## src/rtl/spi_ram_ctrl.sv

```systemverilog
// SPI frame sequencer + round-robin RAM arbiter (SPI vs host). Uncontended: frame N -> mem_en N+2 -> tx_valid N+4.
// No backpressure on SPI: a one-deep pending slot; a data frame arriving while it is full is dropped and flagged on overrun.
module spi_ram_ctrl #(
    parameter int ADDR_SIZE = 8,
    parameter int MEM_DEPTH = 256
) (
    input  logic                 clk,
    input  logic                 rst,
    input  logic [9:0]           rx_data,
    input  logic                 rx_valid,
    output logic [7:0]           tx_data,
    output logic                 tx_valid,
    input  logic                 host_req,
    input  logic                 host_we,
    input  logic [ADDR_SIZE-1:0] host_addr,
    input  logic [7:0]           host_wdata,
    output logic                 host_gnt,
    output logic                 host_rvalid,
    output logic [7:0]           host_rdata,
    output logic                 mem_en,
    output logic                 mem_we,
    output logic [ADDR_SIZE-1:0] mem_addr,
    output logic [7:0]           mem_wdata,
    input  logic [7:0]           mem_rdata,
    output logic                 overrun
);

    typedef enum logic [1:0] {
        ARB     = 2'd0,
        ACCESS  = 2'd1,
        RD_WAIT = 2'd2
    } state_t;

    state_t               state;
    logic                 last_gnt_spi;
    logic                 owner_spi;
    logic [ADDR_SIZE-1:0] wr_addr;
    logic [ADDR_SIZE-1:0] rd_addr;
    logic                 spi_pend;
    logic                 pend_we;
    logic [ADDR_SIZE-1:0] pend_addr;
    logic [7:0]           pend_wdata;

    logic                 data_frame;
    logic                 frame_read;
    logic                 sel_spi;
    logic                 sel_host;
    logic                 frame_drop;
    logic [ADDR_SIZE-1:0] payload_addr;

    // Keeps addresses inside a RAM shallower than the address space.
    function automatic logic [ADDR_SIZE-1:0] wrap_addr(input logic [ADDR_SIZE-1:0] a);
        return ADDR_SIZE'(32'(a) % 32'(MEM_DEPTH));
    endfunction

    // Commands 01/11 carry bit 8 set; bit 9 selects read.
    assign data_frame   = rx_valid & rx_data[8];
    assign frame_read   = rx_data[9];
    assign payload_addr = ADDR_SIZE'(rx_data[7:0]);

    // On a tie the requester that was not served last wins.
    assign sel_spi    = (state == ARB) && spi_pend && (!host_req || !last_gnt_spi);
    assign sel_host   = (state == ARB) && host_req && !sel_spi;
    assign frame_drop = data_frame && spi_pend && !sel_spi;
    assign host_gnt   = sel_host && !rst;

    always_ff @(posedge clk) begin
        if (rst) begin
            state        <= ARB;
            last_gnt_spi <= 1'b0;
            owner_spi    <= 1'b0;
            wr_addr      <= '0;
            rd_addr      <= '0;
            spi_pend     <= 1'b0;
            pend_we      <= 1'b0;
            pend_addr    <= '0;
            pend_wdata   <= '0;
            tx_data      <= '0;
            tx_valid     <= 1'b0;
            host_rvalid  <= 1'b0;
            host_rdata   <= '0;
            mem_en       <= 1'b0;
            mem_we       <= 1'b0;
            mem_addr     <= '0;
            mem_wdata    <= '0;
            overrun      <= 1'b0;
        end else begin
            host_rvalid <= 1'b0;

            if (rx_valid) begin
                if (rx_data[9:8] == 2'b00) wr_addr <= payload_addr;
                if (rx_data[9:8] == 2'b10) rd_addr <= payload_addr;
                if (!frame_drop) tx_valid <= 1'b0;
            end

            case (state)
                ARB: begin
                    if (sel_spi) begin
                        mem_en       <= 1'b1;
                        mem_we       <= pend_we;
                        mem_addr     <= wrap_addr(pend_addr);
                        mem_wdata    <= pend_wdata;
                        owner_spi    <= 1'b1;
                        last_gnt_spi <= 1'b1;
                        spi_pend     <= 1'b0;
                        state        <= ACCESS;
                    end else if (sel_host) begin
                        mem_en       <= 1'b1;
                        mem_we       <= host_we;
                        mem_addr     <= wrap_addr(host_addr);
                        mem_wdata    <= host_wdata;
                        owner_spi    <= 1'b0;
                        last_gnt_spi <= 1'b0;
                        state        <= ACCESS;
                    end
                end
                ACCESS: begin
                    mem_en <= 1'b0;
                    mem_we <= 1'b0;
                    state  <= mem_we ? ARB : RD_WAIT;
                end
                RD_WAIT: begin
                    // A fresh read result wins over a same-edge frame clearing tx_valid.
                    if (owner_spi) begin
                        tx_data  <= mem_rdata;
                        tx_valid <= 1'b1;
                    end else begin
                        host_rdata  <= mem_rdata;
                        host_rvalid <= 1'b1;
                    end
                    state <= ARB;
                end
                default: begin
                    mem_en <= 1'b0;
                    mem_we <= 1'b0;
                    state  <= ARB;
                end
            endcase

            // After the FSM so a frame accepted on the granting edge refills the slot.
            if (data_frame) begin
                if (frame_drop) begin
                    overrun <= 1'b1;
                end else begin
                    spi_pend   <= 1'b1;
                    pend_we    <= !frame_read;
                    pend_addr  <= frame_read ? rd_addr : wr_addr;
                    pend_wdata <= frame_read ? 8'h00 : rx_data[7:0];
                end
            end
        end
    end

endmodule

```

## config.mk

```make
export PLATFORM = ihp-sg13g2
export DESIGN_NAME = spi_ram_ctrl
export DESIGN_NICKNAME = d
export VERILOG_FILES = /design/src/rtl/spi_ram_ctrl.sv
export SDC_FILE = /design/constraint.sdc
export NUM_CORES = 1
export LEC_CHECK = 0
export BUFFER_PORTS_ARGS = -buffer_cell sg13g2_buf_4
export CELL_PAD_IN_SITES_DETAIL_PLACEMENT = 1
export CELL_PAD_IN_SITES_GLOBAL_PLACEMENT = 1
export CORE_MARGIN = 25
export CORE_UTILIZATION = 45
export CTS_BUF_LIST = sg13g2_buf_2 sg13g2_buf_4 sg13g2_buf_8
export CTS_CLUSTER_SIZE = 8
export DETAILED_ROUTE_END_ITERATION = 7
export HOLD_SLACK_MARGIN = 0.03
export PLACE_DENSITY = 0.82
export SYNTH_ARGS = -nofsm -noshare
export SYNTH_HDL_FRONTEND = slang
export SYNTH_SLANG_ARGS = --single-unit
```

## constraint.sdc

```tcl
create_clock -name clk -period 1.24 [get_ports clk]
set_input_delay 0.31 -clock clk [delete_from_list [all_inputs] [get_ports clk]]
set_output_delay 0.31 -clock clk [all_outputs]
set_load 0.05 [all_outputs]
```

=== Word level (Yosys, flattened, before mapping) ===
Cells that the tools add are included.

* Register bits: 74
* Input port bits: 39
* Output and inout port bits: 38
* Word-level logic and storage cells: 77

* Equality and inequality tests: 4
* Muxes and demuxes: 27
* Bitwise operators: 4
* Reduce and logical (&&, ||, !) cells: 25

{| class="wikitable"
|+ Operators with widths
! cell !! count
|-
| $mux W8 || 6
|-
| $reduce_and A2 Y1 || 8
|-
| $mux W1 || 15
|-
| $logic_and A1 B1 Y1 || 7
|-
| $mux W2 || 3
|-
| $logic_not A1 Y1 || 5
|-
| $eq A2 B2 Y1 const B || 2
|-
| $logic_not A2 Y1 || 2
|-
| $pmux W1 S2 || 2
|-
| $pmux W2 S2 || 1
|-
| $ne A3 B3 Y1 const B || 1
|-
| $not A1 Y1 || 3
|-
| $eq A2 B1 Y1 const B || 1
|-
| $reduce_bool A2 Y1 || 1
|-
| $reduce_or A2 Y1 || 1
|-
| $and A1 B1 Y1 || 1
|-
| $logic_or A1 B1 Y1 || 1
|}

=== Depth between registers and ports, before layout ===
Gate-level depths: netlist of run 1.

* Depth in word-level cells: 9
* Gate-level depth with buffers: 7
* Mapped depth without buffers: 4

=== Worst setup path before layout of run 1 ===
OpenSTA, ideal clock, no wires.

* Path type: register to output
* Start point: register state[0]
* End point: output host_gnt
* Data arrival time: 1034 ps
* Data required time: 930 ps
* Setup slack: -104 ps
* Stages on the path, launching flop included: 6
* Path buffers: 2
* Cells stage by stage: dfrbpq_1 > nor2_2 > and3_1 > buf_2 > buf_4 > nor2b_1

* Longest elaborated chain between the ends: 6
* Elaborated cells on any way between the ends: 7
* Those cells by class: reduce/logical (7)

{| class="wikitable"
|+ Ends and longest elaborated chain
! item !! line !! source
|-
| start, declared || 34 || <nowiki>state_t state;</nowiki>
|-
| start signal, assigned || 120 || <nowiki>state <= mem_we ? ARB : RD_WAIT;</nowiki>
|-
| $logic_not A2 Y1 (*) || 62, 63 ||
|-
| $logic_and A1 B1 Y1 (2 in series) || 62 || <nowiki>assign sel_spi = (state == ARB) && spi_pend && (!host_req || !last_gnt_spi);</nowiki>
|-
| $logic_not A1 Y1 || 63 || <nowiki>assign sel_host = (state == ARB) && host_req && !sel_spi;</nowiki>
|-
| $logic_and A1 B1 Y1 (*) || 63 ||
|-
| $logic_and A1 B1 Y1 (*) || 65 || <nowiki>assign host_gnt = sel_host && !rst;</nowiki>
|-
| end, declared || 17 || <nowiki>output logic host_gnt,</nowiki>
|}

Mark *: on every way between the ends. The rest lies on a longest branch, timed or not.

==> flow_summary.json, run 1 <==
{
  "placedCellCount": 511,
  "synth_simple_gate_area_frac": 0.183,
  "worstSetupPathType": "register to primary output",
  "yosys_warnings": 1,
  "via_per_inst": 5.49,
  "rows": 30,
  "min_path_type": "input port to register",
  "fin_crit_sh": 1.06,
  "end_kind": "primary output",
  "hpwl_mm": 11.6,
  "dr_wl_metal4_microns": 162,
  "synth-seq-area-share": 0.578,
  "cts_tree": "done",
  "skew_ns": 0.00450,
  "rsz0062_at_grt": "yes",
  "tightest_slew_ns": 0.324,
  "drtIter0Drc": 181,
  "grt.metal3_usage": 0.106,
  "status": "complete, but fails checks",
  "grt_first_pass_wirelength_mm": 22.9,
  "hp-start": "host_addr[2]",
  "irDropWorstVdd_v": 0.0107,
  "gp_congestion": 0.526,
  "dieArea_sq_um": 28200,
  "grt.total_usage": 0.0713,
  "tns_ns": -0.0763,
  "wire_per_inst_microns": 26.8,
  "synth-seq-cells": 74,
  "synth_xor_area_frac": 0,
  "timing.rr.start": "state[0]",
  "metal4_usage": 0.000792,
  "holdPathStages": 3,
  "dieHeight_microns": 168,
  "dp_slack_ns": 0.0156,
  "hold_violations": 0,
  "cts_sinks": 74,
  "cp-start-kind": "register",
  "cts_root_buf": "buf_4",
  "synth_area_sq_um": 6270,
  "wl_metal3_mm": 5.96,
  "grt_pass1_vias": 3308,
  "htreeDepth": 4,
  "drv_slew": 0,
  "finalSetupViolCount": 1,
  "syn_to_final_growth_pct": 34.8,
  "fin_nets": 577,
  "max_freq_mhz": 760,
  "slew_headroom": 0.871,
  "antenna_found_initial": 0,
  "numCtsBuffers": 17,
  "cp.required_ns": 0.93,
  "postRouteAntennaNets": 0,
  "post_route_cells_drive_above_1_share": 0.221,
  "p_per_area_nw_per_um2": 660,
  "synthMuxAreaShare": 0.0463,
  "boundaryPins": 77,
  "ys_types": 32,
  "metal2Wirelength_mm": 8.39,
  "core_area_sq_um": 13300,
  "startpoint": "owner_spi",
  "via_count": 2973,
  "clockBufferDepth": 2,
  "reg2reg_depth": 6,
  "grt_use_metal2": 0.188,
  "stdcell_count": 542,
  "final_core_util": 0.634,
  "cp_max_fo": 2,
  "drv_fanout": 1,
  "initial_core_util": 0.470,
  "diodes": 0,
  "clk_latency_ns": 0.33,
  "die_x_microns": 168,
  "grt.overflow.total": 0,
  "synth_compound_area_frac": 0.137,
  "port_buffers": 76,
  "clk_pin_slew_ns": 0.03,
  "grt_max_degree": 17,
  "final_area_sq_um": 8460,
  "dpl_cell_area_sq_um": 7940,
  "period_needed_ns": 1.32,
  "syn_inst": 342,
  "drc_errors": 0,
  "busiest_layer": "Metal2",
  "drt-total-wl_mm": 14.5,
  "arrival_ns": 1.01,
  "synth_comb_area_leader": "simple AND/OR/NAND/NOR gates",
  "first_pass_iters": 4,
  "nWellTaps": 0,
  "synth.avg_cell_area_sq_um": 18.3,
  "setup_slack_ns": -0.0763,
  "violations": "fanout limit, setup timing",
  "maxCapViolations": 0,
  "leakagePower_uw": 0.303
}
==> path summary, 6_finish.rpt <==
kind	endpoint	slack [ns]
setup / recovery	host_gnt	-0.08
hold / removal	mem_addr[2]	0.15
setup reg to reg	pend_wdata[2]	0.05
hold reg to reg	state[1]	0.29
==> what timing repair did <==
item                       CTS  global route
setup endpoints to repair    1            14
resized for setup            6             4
setup buffers                6             2
cloned                       0             0
pin swaps                    2             4
hold buffers                 0             0
==> cell usage in the layout (no fill, tap or decap), types with 8 or more instances in the layout <==
master    netlist  final
buf_8           7     19
tiehi           1     74
buf_2           2      8
nor3_1         21     21
o21ai_1         9      9
buf_1           9     40
a21oi_1        60     60
nor2_1          8      8
dfrbpq_1       74     70
nand2_1        68     68
inv_1           3      9
nor2b_1        10      8
mux2_1         16     16
nand4_1         8      8
a22oi_1        16     16
buf_4           4     77
==> synth_stat cells (all sizes together) <==
cell         number  area share
a21oi            63       0.094
and2              4      0.0058
mux2             16       0.046
o21ai             9       0.013
nand4             8       0.014
dlygate4sd2       1      0.0023
nor4              1      0.0017
a221oi            1      0.0023
or2               2      0.0029
nor2b            11       0.016
buf              22       0.049
and3              1      0.0020
inv               4      0.0038
nand3b            1      0.0020
nand2b            3      0.0043
tiehi             1      0.0012
a22oi            16       0.028
nand2            69       0.080
nor2              9       0.011
nand3             1      0.0014
and4              1      0.0023
dfrbpq           74        0.58
nor3             24       0.038
==> final cells by class <==
| type | count | area [sq um] |
|---|---|---|
| timing repair buffer | 127 | 1540 |
| clock buffer | 17 | 392 |
| inverter | 4 | 23.6 |
| fill | 859 | 4880 |
| sequential | 74 | 3630 |
| clock inverter | 6 | 32.7 |
| tie | 74 | 537 |
| multi-input combinational | 240 | 2300 |
==> kinds of logic (layout without fill, tap and decap cells) <==
logic type             after synthesis  count (layout)
flip-flops                          74              74
other                                1              74
multiplexers                        16              16
AO/OA/AOI/OAI                       89              89
buffers and inverters               27             154
AND/OR/NAND/NOR                    135             135
==> layer usage <==
metal	share of wire	vias up
Metal3	0.41	28
Metal2	0.58	1366
Metal4	0.011	0
Metal1	-	1579
Metal5	0	-
==> flip-flops by register name (all words and copies together) (netlist names), 2 cells and up <==
name,cells
pend_wdata,8
wr_addr,8
pend_addr,8
host_rdata,8
mem_wdata,8
rd_addr,8
mem_addr,8
state,2
tx_data,8
==> critical path: stages, from the launching register on <==
cell and delay [ns]:
dfrbpq_2 0.19, nand2b_1 0.08, and3_1 0.14, nor2b_2 0.16, buf_8 0.12
==> metrics by stage <==
step / hold WS [ns] / total power, uW
2_1_floorplan: 0.266 / 3740
3_3_place_gp: 0.273 / 3940
3_5_place_dp: 0.283 / 3950
4_1_cts: 0.137 / 5600
5_1_grt: 0.124 / 5770
6_report: 0.148 / 5580
==> power by group <==
group	switching (uW)	internal [uW]	total [uW]
Sequential	38.3	3360	3390
Clock	651	985	1640
Combinational	317	229	546
Total	1010	4570	5580
(Power assumes the default switching activity.)
==> inputs of run 2 (changes only) <==
--- a/config.mk
+++ b/config.mk
@@ -8,7 +8,7 @@
 export BUFFER_PORTS_ARGS = -buffer_cell sg13g2_buf_4
 export CELL_PAD_IN_SITES_DETAIL_PLACEMENT = 1
 export CELL_PAD_IN_SITES_GLOBAL_PLACEMENT = 1
-export CORE_MARGIN = 25
+export CORE_MARGIN = 35
 export CORE_UTILIZATION = 45
 export CTS_BUF_LIST = sg13g2_buf_2 sg13g2_buf_4 sg13g2_buf_8
 export CTS_CLUSTER_SIZE = 8
==> flow_summary.json, run 2 (same netlist as run 1, synthesis figures left out) <==
{
  "nWellTaps": 0,
  "final_common_cell": "buf_4",
  "numCtsBuffers": 17,
  "tns_ns": -0.0360,
  "irDropWorstVdd_v": 0.00611,
  "drt-total-wl_mm": 15.5,
  "timing.rr.start": "state[0]",
  "worst_path_largest_cell_delay_ns": 0.19,
  "drv_fanout": 1,
  "fin_crit_sh": 1.03,
  "postRouteAntennaNets": 0,
  "clk_latency_ns": 0.34,
  "initial_core_util": 0.470,
  "cp_num_buf_inv": 1,
  "tightest_slew_ns": 0.326,
  "hold_violations": 0,
  "grt.overflow.total": 0,
  "p_per_area_nw_per_um2": 654,
  "status": "complete, but fails checks",
  "antenna_found_initial": 0,
  "cp_max_fo": 3,
  "drv_slew": 0,
  "cts_root_buf": "buf_4",
  "cts_tree": "done",
  "drc_errors": 0,
  "setup_slack_ns": -0.0360,
  "startpoint": "state[0]",
  "min_path_type": "input port to register",
  "worstSetupPathType": "register to primary output",
  "cp_slowest_cell": "dfrbpq_2",
  "htreeDepth": 4,
  "rows": 30,
  "wire_per_inst_microns": 28.0,
  "via_per_inst": 5.47,
  "hp-start": "host_addr[0]",
  "final_core_util": 0.639,
  "critical-path-top-delay-family": "simple AND/OR/NAND/NOR gates",
  "gp_congestion": 0.509,
  "leakagePower_uw": 0.299,
  "core_area_sq_um": 13300,
  "clockBufferDepth": 2,
  "hpwl_mm": 12.3,
  "slew_headroom": 0.870,
  "dieArea_sq_um": 35400,
  "post_route_cells_drive_above_1_share": 0.222,
  "diodes": 0,
  "grt_max_degree": 17,
  "grt_pass1_vias": 3247,
  "via_count": 3023,
  "skew_ns": 0.00398,
  "dp_slack_ns": -0.0420,
  "boundaryPins": 77,
  "port_buffers": 76,
  "grt_first_pass_wirelength_mm": 23.4,
  "clk_pin_slew_ns": 0.03,
  "rsz0062_at_grt": "yes",
  "power.total_uw": 5580,
  "cts_sinks": 74,
  "max_freq_mhz": 784,
  "cp-start-kind": "register",
  "finalSetupViolCount": 1,
  "cp.required_ns": 0.93,
  "violations": "fanout limit, setup timing",
  "cp_cell_sequence": "nor2_2 -> and3_2 -> nor2b_2 -> buf_8",
  "fin_nets": 588,
  "maxCapViolations": 0,
  "final_cell_mix": "76 x buf_4, 74 x tiehi, 70 x dfrbpq_1, 68 x nand2_1, 60 x a21oi_1",
  "drtIter0Drc": 147,
  "die_x_microns": 188,
  "syn_to_final_growth_pct": 35.9,
  "end_kind": "primary output",
  "arrival_ns": 0.97,
  "fillers": 857,
  "grt.total_usage": 0.0586,
  "first_pass_iters": 5,
  "period_needed_ns": 1.28,
  "dieHeight_microns": 188
}
[run 2: where the power goes]
group / internal [uW] / switching (uW)
registers: 3360 / 37.6
clock network: 987 / 647
logic: 229 / 320
total: 4570 / 1000
[run 2: path summary, 6_finish.rpt]
check	slack, ns	depth (start not counted)	endpoint
worst max register to register	0.08	8	tx_valid
worst max-delay path	-0.04	4	host_gnt
worst min-delay path	0.13	3	mem_addr[0]
worst min register to register	0.29	1	state[1]
[run 2: what timing repair did]
item / in CTS / in global routing
pin swaps: 4 / 3
hold buffers: 0 / 0
endpoints found under the setup margin: 1 / 18
resized for setup: 6 / 2
cloned: 0 / 0
setup buffers: 8 / 6
[run 2: metal layers]
layer	part of all wire	GRT usage	wire, microns	vias up
Metal1	-	-	-	1603
Metal2	0.59	0.154	9180	1387
Metal3	0.40	0.0873	6200	33
Metal4	0.0070	0	108	0
Metal5	0	0	0	-
[run 2: worst reg2reg max path, stage delays in order (launching register included)]
cell and delay, ns:
dfrbpq_2 0.19, nor2_2 0.04, buf_1 0.07, buf_1 0.09, buf_1 0.11, a21oi_2 0.13, buf_2 0.16, nand3_1 0.14
a21oi_1 0.09
[run 2: metrics by stage]
step | instance area [sq um] | hold WS, ns | std cells
after floorplan | 6800 | 0.266 | 415
after global placement | 7960 | 0.279 | 515
after detailed placement | 7970 | 0.288 | 516
after CTS | 8470 | 0.123 | 547
after global routing | 8520 | 0.107 | 553
final | 8520 | 0.134 | 553
[run 2: final cells by class]
cell class	instances	area [sq um]	area share
multi-input cells	240	2300	0.270
inverters	4	23.6	0.00277
flip-flops and latches	74	3630	0.426
repair buffers	138	1600	0.188
tie cells	74	537	0.0630
clock inverters	6	32.7	0.00383
clock buffers	17	392	0.0460
==> inputs of run 3 (changes only) <==
--- a/config.mk
+++ b/config.mk
@@ -9,12 +9,11 @@
 export CELL_PAD_IN_SITES_DETAIL_PLACEMENT = 1
 export CELL_PAD_IN_SITES_GLOBAL_PLACEMENT = 1
 export CORE_MARGIN = 35
-export CORE_UTILIZATION = 45
-export CTS_BUF_LIST = sg13g2_buf_2 sg13g2_buf_4 sg13g2_buf_8
+export CORE_UTILIZATION = 44
 export CTS_CLUSTER_SIZE = 8
 export DETAILED_ROUTE_END_ITERATION = 7
 export HOLD_SLACK_MARGIN = 0.03
-export PLACE_DENSITY = 0.82
+export PLACE_DENSITY = 0.8
 export SYNTH_ARGS = -nofsm -noshare
 export SYNTH_HDL_FRONTEND = slang
 export SYNTH_SLANG_ARGS = --single-unit
==> flow_summary.json, run 3 (same netlist as run 1, synthesis figures left out) <==
{
  "status": "complete, but fails checks",
  "violations": "fanout limit, setup timing",
  "core_area_sq_um": 13500,
  "diodes": 0,
  "final_common_cell": "buf_4",
  "dp_slack_ns": -0.0673,
  "numCtsBuffers": 17,
  "fin_nets": 576,
  "clk_latency_ns": 0.33,
  "cp_num_buf_inv": 1,
  "tns_ns": -0.0700,
  "rows": 30,
  "period_needed_ns": 1.31,
  "slew_headroom": 0.879,
  "nWellTaps": 0,
  "min_path_type": "input port to register",
  "drt-total-wl_mm": 15.3,
  "arrival_ns": 1.00,
  "hpwl_mm": 12.2,
  "fillers": 887,
  "cp_cell_sequence": "nor2_2 -> and3_2 -> nor2b_2 -> buf_8",
  "grt_max_degree": 17,
  "placedCellCount": 507,
  "gp_congestion": 0.504,
  "drc_errors": 0,
  "antenna_found_initial": 0,
  "finalSetupViolCount": 1,
  "end_kind": "primary output",
  "hp-start": "rst",
  "grt.overflow.total": 0,
  "tightest_slew_ns": 0.303,
  "drv_slew": 0,
  "cp_max_fo": 4,
  "clockBufferDepth": 2,
  "cp_slowest_cell": "dfrbpq_2",
  "cp-start-kind": "register",
  "postCtsHoldBufs": 0,
  "hold_end": "pend_addr[6]",
  "worstReg2RegEnd": "pend_wdata[2]",
  "first_pass_iters": 4,
  "cp.required_ns": 0.93,
  "dieHeight_microns": 189,
  "r2r_setup_slack_ns": 0.05,
  "critical-path-top-delay-family": "simple AND/OR/NAND/NOR gates",
  "p_per_area_nw_per_um2": 658,
  "holdPathStages": 2,
  "drtIter0Drc": 153,
  "final_cell_mix": "78 x buf_4, 74 x tiehi, 70 x dfrbpq_1, 68 x nand2_1, 60 x a21oi_1",
  "clk_pin_slew_ns": 0.03,
  "cts_root_buf": "buf_4",
  "stdcell_count": 541,
  "holdWs_ns": 0.142,
  "postRouteAntennaNets": 0,
  "power.total_uw": 5570,
  "cts_sinks": 74,
  "fin_crit_sh": 1.06,
  "irDropWorstVdd_v": 0.00702,
  "reg2reg_depth": 7,
  "dieArea_sq_um": 35900,
  "grt.total_usage": 0.0562,
  "max_freq_mhz": 763,
  "wire_per_inst_microns": 28.4,
  "rsz0062_at_grt": "yes",
  "leakagePower_uw": 0.315,
  "timing.rr.start": "state[1]",
  "htreeDepth": 4,
  "worst_path_largest_cell_delay_ns": 0.20,
  "syn_to_final_growth_pct": 34.9,
  "maxCapViolations": 0,
  "post_route_cells_drive_above_1_share": 0.226,
  "cts_tree": "done",
  "port_buffers": 76,
  "grt_first_pass_wirelength_mm": 22.8,
  "grt_pass1_vias": 3171,
  "setup_slack_ns": -0.0700,
  "via_per_inst": 5.56,
  "die_x_microns": 189,
  "drv_fanout": 1,
  "path_depth": 4,
  "skew_ns": 0.00532,
  "initial_core_util": 0.465,
  "via_count": 3008,
  "worstSetupPathType": "register to primary output",
  "boundaryPins": 77,
  "hold_violations": 0
}
==> run 3: cell types whose count changed in the layout (fill, tap and decap cells not counted) <==
cell   previous run  this run
buf_1            49        38
buf_2            12         8
buf_4            76        78
buf_8            18        19
==> run 3: stage by stage <==
| stage | utilization | cell area [sq um] |
|---|---|---|
| 2_1_floorplan | - | 6800 |
| 3_3_place_gp | 0.587 | 7930 |
| 3_5_place_dp | 0.587 | 7930 |
| 4_1_cts | 0.621 | 8390 |
| 5_1_grt | 0.626 | 8460 |
| 6_report | 0.626 | 8460 |
==> run 3: worst max path at each step <==
| stage | start | end |
|---|---|---|
| global route | state[0] | host_gnt |
| floorplan | state[0] | host_gnt |
| detailed placement | host_req | pend_wdata[2] |
| CTS | owner_spi | host_gnt |
| finish | state[0] | host_gnt |
| global placement | host_req | pend_addr[3] |
==> run 3: layer usage <==
layer   wire (microns)  track usage  part of all wire
Metal2            8380        0.139              0.55
Metal3            6600       0.0904              0.43
Metal4             363            0             0.024
Metal5               5            0           0.00033
==> run 3: area by class of cell <==
class,instances,area [sq um],share of cell area
Inverter,4,23.6,0.00279
Tie cell,74,537,0.0635
Timing Repair Buffer,126,1540,0.182
Multi-Input combinational cell,240,2300,0.272
Sequential cell,74,3630,0.430
Clock inverter,6,32.7,0.00386
Clock buffer,17,392,0.0463
==> run 3: report_power, final <==
group	switching, uW	internal (uW)
Combinational	314	229
Clock	643	986
Sequential	40.5	3360
Total	998	4570
==> run 3: what timing repair did <==
item                                    CTS  global route
endpoints found under the setup margin    1            16
setup buffers                             3             8
resized for setup                         5             4
pin swaps                                 2             3
